<file path="src/rtl/regs_cmd_responder.sv">
// regs_cmd_responder: command-interface target with CTRL/STATUS/ERR_CNT/ID register bank
module regs_cmd_responder #(
  parameter int NUM_CTRL = 4,
  parameter logic [31:0] ID_VAL = 32'h5245_4753,
  parameter int ERR_W = 8
) (
  input  logic                    clk_i,
  input  logic                    rst_i,
  input  logic [1:0]              cmd_i,
  input  logic [7:0]              cmd_addr_i,
  input  logic [31:0]             cmd_data_i,
  output logic [31:0]             cmd_data_o,
  output logic                    rsp_vld_o,
  output logic                    err_o,
  input  logic [7:0]              evt_i,
  output logic [32*NUM_CTRL-1:0]  ctrl_o
);
  logic [31:0] ctrl [NUM_CTRL];
  logic [7:0] status;
  logic [ERR_W-1:0] err_cnt;
  logic rd, wr, ill, is_ctrl, is_stat, is_cnt, is_id, rd_ok, wr_ok, err;
  logic [7:0] clr;
  logic [31:0] rdata;
  // command decode, legality and read mux (unmapped addresses read as 0)
  always_comb begin
    rd = cmd_i == 2'b01;
    wr = cmd_i == 2'b10;
    ill = cmd_i == 2'b11;
    is_ctrl = cmd_addr_i[1:0] == 2'b00 && cmd_addr_i[7:2] < 6'(NUM_CTRL);
    is_stat = cmd_addr_i == 8'h10;
    is_cnt = cmd_addr_i == 8'h14;
    is_id = cmd_addr_i == 8'h18;
    rd_ok = rd && (is_ctrl || is_stat || is_cnt || is_id);
    wr_ok = wr && (is_ctrl || is_stat);
    err = ill || (rd && !rd_ok) || (wr && !wr_ok);
    clr = wr_ok && is_stat ? cmd_data_i[7:0] : 8'h00;
    rdata = is_stat ? {24'h0, status} : is_cnt ? 32'(err_cnt) : is_id ? ID_VAL : 32'h0;
    for (int i = 0; i < NUM_CTRL; i++)
      if (is_ctrl && cmd_addr_i[7:2] == 6'(i)) rdata = ctrl[i];
  end
  // register bank, saturating error counter and registered response
  always_ff @(posedge clk_i or posedge rst_i) begin
    if (rst_i) begin
      for (int i = 0; i < NUM_CTRL; i++) ctrl[i] <= '0;
      status <= '0;
      err_cnt <= '0;
      cmd_data_o <= '0;
      rsp_vld_o <= 1'b0;
      err_o <= 1'b0;
    end else begin
      for (int i = 0; i < NUM_CTRL; i++)
        if (wr_ok && is_ctrl && cmd_addr_i[7:2] == 6'(i)) ctrl[i] <= cmd_data_i;
      status <= (status & ~clr) | evt_i;
      if (err && !(&err_cnt)) err_cnt <= err_cnt + ERR_W'(1);
      if (rd) cmd_data_o <= rdata;
      rsp_vld_o <= rd;
      err_o <= err;
    end
  end
  for (genvar n = 0; n < NUM_CTRL; n++) begin : g_ctrl
    assign ctrl_o[32*n +: 32] = ctrl[n];
  end
endmodule
</file>
<file path="config.mk">
export PLATFORM = asap7
export DESIGN_NAME = regs_cmd_responder
export DESIGN_NICKNAME = d
export VERILOG_FILES = /design/src/rtl/regs_cmd_responder.sv
export SDC_FILE = /design/constraint.sdc
export NUM_CORES = 1
export LEC_CHECK = 0
export ABC_CLOCK_PERIOD_IN_PS = 670
export BUFFER_PORTS_ARGS = -buffer_cell BUFx4_ASAP7_75t_R
export CORE_MARGIN = 1.2
export CORE_UTILIZATION = 35
export CORNER = TC
export CTS_CLUSTER_DIAMETER = 40
export DETAILED_ROUTE_END_ITERATION = 7
export PLACE_DENSITY = 0.61
export SYNTH_ARGS = -nofsm -noshare
export SYNTH_HDL_FRONTEND = slang
export SYNTH_SLANG_ARGS = --single-unit
export TNS_END_PERCENT = 1
</file>
<file path="constraint.sdc">
# times in ps, capacitances in fF
create_clock -name clk_i -period 670 [get_ports clk_i]
set_clock_uncertainty 5 [all_clocks]
set_input_delay 100.5 -clock clk_i [delete_from_list [all_inputs] [get_ports clk_i]]
set_output_delay 100.5 -clock clk_i [all_outputs]
set_load 1 [all_outputs]
</file>
==> results of run 1 <==
area by class of cell:
type                            count  area [um^2]
Clock buffer                       23         4.11
Clock inverter                      7        0.642
Fill cell                        1966          206
Inverter                          176         7.76
Multi-Input combinational cell    489         50.9
Sequential cell                   178         67.5
Tap cell                          142         4.14
Tie cell                          178         7.79
Timing Repair Buffer              224         22.9
sequential cells by signal, indices dropped and copies added (netlist names):
register    count
rsp_vld_o       1
status          8
err_cnt         8
ctrl_o        128
err_o           1
cmd_data_o     32
power breakdown:
group          total (W)  internal (W)  switching, W
Sequential      0.000319      0.000298     0.0000210
Combinational   0.000114     0.0000615     0.0000521
Clock           0.000248      0.000129      0.000119
Total           0.000680      0.000488      0.000192
path summary, 6_finish.rpt:
| check | start | to | slack, ps | cells after the start |
|---|---|---|---|---|
| worst min register to register | cmd_data_o[18] | cmd_data_o[18] | 53 | 1 |
| max in group asynchronous | rst_i | cmd_data_o[14] | 452 | 3 |
| worst min-delay path | rst_i | cmd_data_o[29] | 33 | 2 |
| min in group clk_i | evt_i[2] | status[2] | 38 | 2 |
| worst max register to register | err_cnt[1] | err_cnt[5] | 380 | 5 |
| worst max-delay path | cmd_addr_i[2] | ctrl_o[15] | 237 | 8 |
cell usage in the layout, fill, tap and decap left out, drive strengths merged, types with 4 or more instances in the layout:
cell,count
AND2,11
AND3,4
AND4,4
AO21,19
AOI21,27
BUF,247
DFFASRHQN,178
INV,183
NAND2,130
OA21,152
OA211,16
OA22,18
OA222,4
OAI21,8
OAI22,28
OR2,16
OR3,23
OR4,12
TIEHI,178
XNOR2,6
through the flow:
stage	total power [W]	instances	area, um^2
4_1_cts	0.000685	1417	166
2_1_floorplan	0.000397	1076	141
6_report	0.000680	1417	166
3_5_place_dp	0.000440	1387	161
5_1_grt	0.000701	1417	166
3_3_place_gp	0.000439	1387	161
logic make-up (layout without fill, tap and decap cells):
| group | count (synthesis) | after routing | share of synthesized area, % |
|---|---|---|---|
| AO/OA/AOI/OAI | 276 | 276 | 23.6 |
| other | 1 | 178 | 0.0329 |
| buffers and inverters | 231 | 430 | 10.8 |
| AND/OR/NAND/NOR | 207 | 207 | 14.0 |
| XOR/XNOR | 6 | 6 | 0.736 |
| flip-flops | 178 | 178 | 50.8 |
layer usage:
metal / wire length [um] / up-vias
M7: 0 / -
M6: 0 / 0
M5: 107 / 0
M4: 365 / 121
M3: 1680 / 653
M2: 1420 / 5552
M1: - / 3454
critical path: cells and delay by family:
kind	cells	cell delay, ps
buf+inv	3	136
compound gates	1	24
simple gates	4	212
==> metrics.cfg, run 1 <==
[run_status]
outcome = complete, no violations

[finish]
utilization_pct = 44.6
drive_gt1_share_pct = 37.7
num_antenna_cells = 0
syn_to_final_growth_pct = 24.8
fin_nets = 1316

[placed_design]
dp_hpwl_um = 2450
port_buffers = 213
gp_congestion = 0.542
pre_cts_slack_ps = 161

[floorplan]
die_h_um = 21.9
core_um2 = 372
start_util_pct = 35.7
pin_count = 214
dieWidth_um = 21.9
design.die.area_um2 = 479
rows = 71

[global_routing]
grt_pass1_wl_um = 5350
busiest_layer = M2
grt_max_degree = 83
first_global_vias = 8969
grt.total_usage_pct = 9.03
gr-total-overflow = 0
grtUsagem2_pct = 21.1
use_m3_pct = 17.6
grtUsagem4_pct = 3.45

[timing]
holdWs_ps = 32.7
hold_violations = 0
maxSlewViolCount = 0
fin_setup_tns_ps = 0
rsz0062_at_grt = no
fin_ws_ps = 237
slew_headroom_pct = 33.4
worstMarginPinSlew_ps = 213
final-setup-viol-count = 0
fin_crit_sh_pct = 64.6
fmax_mhz = 2310
period_needed_ps = 433

[power]
p_per_area_nw_per_um2 = 4100
peakVddDrop_mv = 1.71
p_leak_nw = 156

[setup_path]
worstPathArrival_ps = 489
critical_path.max_fanout = 37
critPathMostFrequentCell = OR2x2
crit_chain = BUFx4 > OR2x2 > OR3x1 > BUFx3 > OR2x2 > BUFx6f > NAND2x1 > OA21x2
critPathLaunchType = primary input
cp_slowest_cell = OR2x2
worstSetupEndpointType = flip-flop
max_stage_delay_ps = 93
worstPathRequired_ps = 727
crit_type = primary input to flip-flop

[yosys]
syn_area_um2 = 133
avgSynthCellArea_um2 = 0.148
async_reset_ff_share_pct = 100
ys.flop_type = DFFASRHQNx1
synth-seq-area-share_pct = 50.8
synthTopCellsByArea = DFFASRHQNx1, OA21x2, NAND2x1
synth.distinct_cells = 33
synthTopCellsByCount = DFFASRHQNx1, INVx1, OA21x2
synth.most_common_cell = DFFASRHQNx1
netlist_instances = 899
synth_top_area_cell = DFFASRHQNx1
ys_seq_elements = 178
yosysWarnings = 1
synth.top_cell.area_share_pct = 50.8

[clocking]
clock-sinks = 178
cts_root_buf = BUFx4
cts_inserted_buffers = 17
cts_tree = built
cts_setup_buffers = 0
clk_latency_ps = 87
clk_pin_slew_ps = 17
hold_buffers = 0
cts_buffer_depth = 2
ctsHtreeMaxLevel = 4
cts_resized = 0

[detailed_routing]
via_per_inst = 6.90
drtIter0Drc = 212
dr.pass1.iters = 4
drt-wirelength-per-cell_um = 2.52
routed_wl_um = 3580
vias = 9780
ant_nets = 0
route.detailed.drc = 0

[job]
maxCapViolations = 0

[min_path]
hold_class = primary input to asynchronous set/reset pin

No activity file was read; power rests on OpenSTA's default activity.
==> run 2, diff against run 1 <==
--- a/config.mk
+++ b/config.mk
@@ -5,14 +5,15 @@
 export SDC_FILE = /design/constraint.sdc
 export NUM_CORES = 1
 export LEC_CHECK = 0
-export ABC_CLOCK_PERIOD_IN_PS = 670
+export ABC_AREA = 1
+export ABC_CLOCK_PERIOD_IN_PS = 390
 export BUFFER_PORTS_ARGS = -buffer_cell BUFx4_ASAP7_75t_R
 export CORE_MARGIN = 1.2
 export CORE_UTILIZATION = 35
 export CORNER = TC
 export CTS_CLUSTER_DIAMETER = 40
 export DETAILED_ROUTE_END_ITERATION = 7
-export PLACE_DENSITY = 0.61
+export PLACE_DENSITY = 0.62
 export SYNTH_ARGS = -nofsm -noshare
 export SYNTH_HDL_FRONTEND = slang
 export SYNTH_SLANG_ARGS = --single-unit
==> constraint.sdc (replaced) <==
# times in ps, capacitances in fF
create_clock -name clk_i -period 390 [get_ports clk_i]
set_clock_uncertainty 5 [all_clocks]
set_input_delay 58.5 -clock clk_i [delete_from_list [all_inputs] [get_ports clk_i]]
set_output_delay 58.5 -clock clk_i [all_outputs]
set_load 1 [all_outputs]
==> run 2 against run 1 <==
Net effect: combinational power rose by 140%; power rose by 89%; sequential power rose by 71%; sequential share of layout area fell by 3.3 points; largest power group unchanged; global-route usage fell by 0.35 points; non-clock buffer count rose by 64; count of clock-buffer cells in the layout fell by 1; cell area rose by 8.9%; routed wire length barely moved; first-iteration DRC count rose by 4.7%; sequential cell count did not move.
==> metrics.cfg, run 2 <==
[yosys]
synth.top_cell.area_share_pct = 48.2  ; -2.6 points
avgSynthCellArea_um2 = 0.144  ; -2.6%
yosysWarnings = 1  ; unchanged
synth_top_area_cell = DFFASRHQNx1
ys.flop_type = DFFASRHQNx1
synthTopCellsByCount = INVx1, NOR2x1, DFFASRHQNx1
synth.most_common_cell = INVx1
synth.distinct_cells = 29  ; -12%
netlist_instances = 974  ; +8.3%
syn_area_um2 = 140  ; +5.5%
synthTopCellsByArea = DFFASRHQNx1, NOR2x1, AO21x2
synth-seq-area-share_pct = 48.2  ; -2.6 points
async_reset_ff_share_pct = 100  ; unchanged
ys_seq_elements = 178  ; unchanged

[finish]
final_cell_mix = BUFx4, INVx1, NOR2x1, DFFASRHQNx1, TIEHIx1
syn_to_final_growth_pct = 28.8
fin_nets = 1463  ; +11%
drive_gt1_share_pct = 33.1  ; -4.6 points
num_antenna_cells = 0  ; unchanged
fillers = 2048  ; +4.2%
mostFrequentLayoutCell = BUFx4
largest_register_ff_count = 128  ; unchanged
utilization_pct = 45.9  ; +1.4 points

[setup_path]
crit_cells = 8  ; unchanged
cp_slowest_cell = DFFASRHQNx1
critPathLaunchType = flip-flop
critical_path.max_fanout = 8  ; -78%
worstPathRequired_ps = 465  ; -262 ps
crit_type = flip-flop to flip-flop
crit_family = simple AND/OR/NAND/NOR gates
rr_worst_depth = 8  ; +3
worstSetupEndpointType = flip-flop
max_stage_delay_ps = 75  ; -18 ps
worstPathArrival_ps = 373  ; -117 ps
crit_buf_inv = 1  ; -2
crit_chain = NOR2x1 > NAND2x1 > NOR2x1 > AND2x2 > NAND2x2 > INVx2 > OAI21x1 > NAND2x1

[timing]
maxSlewViolCount = 0  ; unchanged
worstMarginPinSlew_ps = 167  ; -46.4 ps
slew_headroom_pct = 47.9  ; +14 points
fin_setup_tns_ps = 0  ; unchanged
fmax_mhz = 3360
fin_crit_sh_pct = 76.3
final-setup-viol-count = 0  ; unchanged
rsz0062_at_grt = no
hold_violations = 0  ; unchanged
period_needed_ps = 298

[detailed_routing]
m3WireLength_um = 1690  ; +0.42%
route.detailed.drc = 0  ; unchanged
ant_nets = 0  ; unchanged
wl_m4_um = 337  ; -7.7%
drt-wirelength-per-cell_um = 2.28  ; -9.7%
via_per_inst = 6.49  ; -6.0%
drtIter0Drc = 222  ; +4.7%
dr.pass1.iters = 3  ; -1
routed_wl_um = 3580  ; about the same
m2Wirelength_um = 1420  ; -0.28%
vias = 10200  ; +4.2%

[global_routing]
grt_pass1_wl_um = 5430  ; +1.4%
grt_max_degree = 65  ; -22%
gr-total-overflow = 0  ; unchanged
first_global_vias = 9423  ; +5.1%
grt.total_usage_pct = 8.69  ; -0.35 points

[clocking]
clock-sinks = 178  ; unchanged
cts_resized = 0  ; unchanged
cts_root_buf = BUFx4
cts_inserted_buffers = 17  ; unchanged
clk_latency_ps = 90  ; +3 ps
cts_tree = built
clk_pin_slew_ps = 18  ; about the same
cts_buffer_depth = 2  ; unchanged
ctsHtreeMaxLevel = 4  ; unchanged

[floorplan]
die_h_um = 22.4  ; +2.4%
dieWidth_um = 22.4  ; +2.4%
core_um2 = 393  ; +5.7%
pin_count = 214  ; unchanged
start_util_pct = 35.7  ; -0.064 points
rows = 73  ; +2.8%
design.die.area_um2 = 502  ; +4.9%

[run_status]
outcome = complete, no violations

[placed_design]
gp_congestion = 0.553  ; +2.1%
dp_hpwl_um = 2510  ; +2.5%
port_buffers = 213  ; unchanged

[power]
p_leak_nw = 160  ; +2.6%
p_per_area_nw_per_um2 = 7130  ; +74%
peakVddDrop_mv = 2.51  ; +46%

[job]
maxCapViolations = 0  ; unchanged

[min_path]
hold_class = primary input to asynchronous set/reset pin

[run 2: cell types whose count changed in the layout (fill, tap and decap cells not counted), moves of 17 or more]
| cell | delta |
|---|---|
| AOI21x1 | +26 |
| BUFx2 | +45 |
| OAI22x1 | -28 |
| OA22x2 | -18 |
| AND3x1 | +26 |
| OR3x1 | -19 |
| OA21x2 | -142 |
| NAND2x1 | -73 |
| INVx1 | +17 |
| AO21x2 | +112 |
| NOR2x1 | +180 |
[run 2: stage by stage]
step | instance area, um^2 | instances | hold slack [ps] | total power [W] | setup WS [ps]
after global placement | 171 | 1490 | 53.2 | 0.000823 | 55.6
after global routing | 180 | 1570 | 0.660 | 0.00133 | 79.9
after detailed placement | 171 | 1490 | 53.6 | 0.000824 | 50.9
final | 180 | 1570 | 1.79 | 0.00129 | 92.3
after CTS | 180 | 1563 | 0.411 | 0.00130 | 91.6
after floorplan | 148 | 1151 | 51.6 | 0.000729 | 92.1
[run 2: layout make-up]
cell class	instances	area, um^2	share of cell area, %
tie cells	178	7.79	4.31
clock buffers	22	4.33	2.40
flip-flops and latches	178	67.5	37.4
well taps	146	4.26	2.36
repair buffers	288	28.8	15.9
clock inverters	10	1.66	0.921
multi-input cells	554	57.6	31.9
inverters	194	8.57	4.75
[run 2: report_power, final]
group | switching, W | internal, W
Sequential | 0.0000265 | 0.000518
Combinational | 0.000137 | 0.000137
Clock | 0.000224 | 0.000244
[run 2: cell families (layout without fill, tap and decap cells)]
group           after synthesis  after routing  share of synthesized area [%]
buf+inv                     241            514                           10.7
other cells                   1            178                         0.0312
flops                       178            178                           48.2
simple gates                306            306                           20.5
xor+xnor                      7              7                          0.801
compound gates              241            241                           19.8
[run 2: worst paths after layout]
| check | start | to | slack [ps] |
|---|---|---|---|
| setup / recovery | err_cnt[0] | err_cnt[2] | 92 |
| setup reg to reg | err_cnt[0] | err_cnt[2] | 92 |
| hold reg to reg | status[5] | status[5] | 53 |
| max in group asynchronous | rst_i | ctrl_o[46] | 244 |
| hold / removal | rst_i | ctrl_o[98] | 2 |
| min in group clk_i | evt_i[7] | status[7] | 9 |
[run 2: worst reg2reg max path: stages (launching register included)]
cell,delay (ps)
DFFASRHQNx1,75
NOR2x1,28
NAND2x1,27
NOR2x1,25
AND2x2,30
NAND2x2,31
INVx2,35
OAI21x1,22
NAND2x1,12
[run 2: what timing repair did]
| item | CTS | global route |
|---|---|---|
| setup buffers | 0 | 0 |
| hold endpoints to repair | 184 | 7 |
| hold buffers | 41 | 7 |
[run 2: per-layer routing]
metal / GRT usage, % / vias to the layer above / share of wire (%)
M1: - / 3721 / -
M2: 20.4 / 5684 / 40
M3: 16.6 / 638 / 47
M4: 3.12 / 147 / 9.4
M5: 2.56 / 0 / 3.7
M6: 0 / 0 / 0
M7: 0 / - / 0
==> run 3, diff against run 2 <==
--- a/config.mk
+++ b/config.mk
@@ -6,7 +6,7 @@
 export NUM_CORES = 1
 export LEC_CHECK = 0
 export ABC_AREA = 1
-export ABC_CLOCK_PERIOD_IN_PS = 390
+export ABC_CLOCK_PERIOD_IN_PS = 260
 export BUFFER_PORTS_ARGS = -buffer_cell BUFx4_ASAP7_75t_R
 export CORE_MARGIN = 1.2
 export CORE_UTILIZATION = 35
==> constraint.sdc (replaced) <==
# times in ps, capacitances in fF
create_clock -name clk_i -period 260 [get_ports clk_i]
set_clock_uncertainty 5 [all_clocks]
set_input_delay 39 -clock clk_i [delete_from_list [all_inputs] [get_ports clk_i]]
set_output_delay 39 -clock clk_i [all_outputs]
set_load 1 [all_outputs]
==> run 3 against run 2 <==
Net effect: register-to-register slack worse by 84 ps; critical path depth did not move; combinational power grew 68%; count of clock-buffer cells in the layout is 4 lower; worst hold slack gained 9.1 ps; routed wire length increased by 4.4%; sequential power is 50% higher; sequential share of layout area down 2.0 points; cell area grew 5.6%; worst setup slack worse by 84 ps; die area stayed put; largest cell class unchanged; largest power group unchanged; highest routed layer unchanged.
==> metrics.cfg, run 3 (synthesis gave the netlist of run 2 again) <==
[finish]
mostFrequentLayoutCell = BUFx4
fin_nets = 1571  ; +7.4%
syn_to_final_growth_pct = 36.1
num_antenna_cells = 0  ; unchanged
largest_register_ff_count = 128  ; unchanged
drive_gt1_share_pct = 41.4  ; +8.3 points
final_cell_mix = BUFx4, NOR2x1, DFFASRHQNx1, TIEHIx1, INVx1

[floorplan]
rows = 73  ; unchanged
dieWidth_um = 22.4  ; unchanged
die_h_um = 22.4  ; unchanged
start_util_pct = 35.7  ; unchanged
pin_count = 214  ; unchanged
core_um2 = 393  ; unchanged
design.die.area_um2 = 502  ; unchanged

[placed_design]
port_buffers = 213  ; unchanged
pre_cts_slack_ps = -17.3  ; -68.3 ps
dp_hpwl_um = 2790  ; +11%
gp_congestion = 0.543  ; -1.9%

[setup_path]
r2r_slack_ps = 8  ; -84 ps
crit_chain = NOR2x1 > NAND2x1 > NOR2x1 > AND2x2 > NAND2x2 > BUFx6f > NAND3x1 > NAND2x1
critPathLaunchType = flip-flop
r2r-end = err_cnt[3]
crit_family = simple AND/OR/NAND/NOR gates
r2r_start = err_cnt[0]
crit_buf_inv = 1  ; unchanged
rr_worst_depth = 8  ; unchanged
worstPathRequired_ps = 322  ; -143 ps
max_stage_delay_ps = 65  ; -10 ps
critical_path.max_fanout = 5  ; -3
cp_slowest_cell = DFFASRHQNx1
crit_type = flip-flop to flip-flop
worstSetupEndpointType = flip-flop
worstPathArrival_ps = 314  ; -58 ps

[clocking]
cts_root_buf = BUFx4
cts_tree = built
cts_inserted_buffers = 17  ; unchanged
clock-sinks = 178  ; unchanged
ctsHtreeMaxLevel = 4  ; unchanged
clk_latency_ps = 90  ; about the same
cts_buffer_depth = 2  ; unchanged
clk_pin_slew_ps = 18  ; about the same

[global_routing]
first_global_vias = 9914  ; +5.2%
gr-total-overflow = 0  ; unchanged
grt_pass1_wl_um = 5680  ; +4.7%
use_m3_pct = 18.0  ; +1.4 points
grtUsagem2_pct = 21.1  ; +0.63 points
grt.total_usage_pct = 9.08  ; +0.40 points
grtUsagem4_pct = 2.74  ; -0.38 points
busiest_layer = M2
grt_max_degree = 33  ; -49%

[timing]
slew_headroom_pct = 66.8  ; +19 points
fin_ws_ps = 8.00  ; -84.3 ps
worstMarginPinSlew_ps = 106  ; -60.4 ps
maxSlewViolCount = 0  ; unchanged
final-setup-viol-count = 0  ; unchanged
hold_violations = 0  ; unchanged
rsz0062_at_grt = yes
period_needed_ps = 252  ; -45.7 ps
fmax_mhz = 3970  ; +18%
fin_crit_sh_pct = 96.9  ; +21 points

[detailed_routing]
vias = 10600  ; +4.0%
ant_nets = 0  ; unchanged
dr.pass1.iters = 3  ; unchanged
route.detailed.drc = 0  ; unchanged
via_per_inst = 6.32  ; -2.7%
drt-wirelength-per-cell_um = 2.23  ; -2.3%
routed_wl_um = 3740  ; +4.4%
drtIter0Drc = 171  ; -23%

[power]
p_per_area_nw_per_um2 = 10200  ; +43%
peakVddDrop_mv = 4.20  ; +67%
power_w = 0.00195  ; +51%
p_leak_nw = 178  ; +11%

[job]
maxCapViolations = 0  ; unchanged

[min_path]
holdPathEnd = err_cnt[0]
worstHoldStart = cmd_i[1]
hold_class = primary input to flip-flop
hold_depth = 5

[run_status]
outcome = complete, no violations

==> run 3: metal layers <==
layer | vias to the layer above | wire length, um
M1 | 3937 | -
M2 | 5873 | 1430
M3 | 637 | 1820
M4 | 154 | 349
M5 | 0 | 133
M6 | 0 | 0
M7 | - | 0
==> run 3: timing repair <==
item                                    CTS  global route
endpoints found under the hold margin   165             0
endpoints found under the setup margin    5            68
hold buffers                             98             0
pin swaps                                 0             0
setup buffers                             1             1
resized for setup                         4            67
==> run 3: stage by stage <==
| stage | instance area (um^2) | hold slack (ps) | std cells | util, % | setup TNS (ps) |
|---|---|---|---|---|---|
| 3_5_place_dp | 177 | 53.7 | 1546 | 45.0 | -1620 |
| 3_3_place_gp | 177 | 53.2 | 1546 | 45.0 | -1601 |
| 5_1_grt | 191 | 4.77 | 1678 | 48.5 | -0.650 |
| 2_1_floorplan | 148 | 36.4 | 1151 | - | -50.5 |
| 6_report | 191 | 10.9 | 1678 | 48.5 | 0 |
| 4_1_cts | 190 | 4.52 | 1677 | 48.3 | 0 |
==> run 3: report_power, final <==
| part | switching [W] | internal [W] | total [W] |
|---|---|---|---|
| Sequential | 0.0000382 | 0.000776 | 0.000814 |
| Combinational | 0.000222 | 0.000240 | 0.000462 |
| Clock | 0.000354 | 0.000320 | 0.000674 |
| Total | 0.000614 | 0.00134 | 0.00195 |
==> run 3: worst register-to-register path, delay by kind of cell, from the launching register on <==
family | cells | stage delay, ps
buffers and inverters | 1 | 28
AND/OR/NAND/NOR | 7 | 135
flip-flops | 1 | 65
==> run 3: worst max-delay path by stage <==
stage	cells after the start	end	slack, ps	startpoint
6_report	8	err_cnt[3]	8	err_cnt[0]
5_1_grt	2	ctrl_o[58]	-0.5	ctrl_o[58]
4_1_cts	2	ctrl_o[41]	0.01	ctrl_o[41]
3_5_place_dp	10	cmd_data_o[9]	-17	cmd_addr_i[6]
3_3_place_gp	10	cmd_data_o[9]	-18	cmd_addr_i[6]
2_1_floorplan	7	err_cnt[0]	-8	err_cnt[0]
==> run 3: area by class of cell <==
cell class / instances / area [um^2]
clock buffer: 18 / 3.57
tap: 146 / 4.26
fill: 2076 / 202
clock inverter: 14 / 2.14
multi-input combinational: 554 / 57.6
sequential: 178 / 67.5
tie: 178 / 7.79
inverter: 194 / 9.37
timing repair buffer: 396 / 38.4
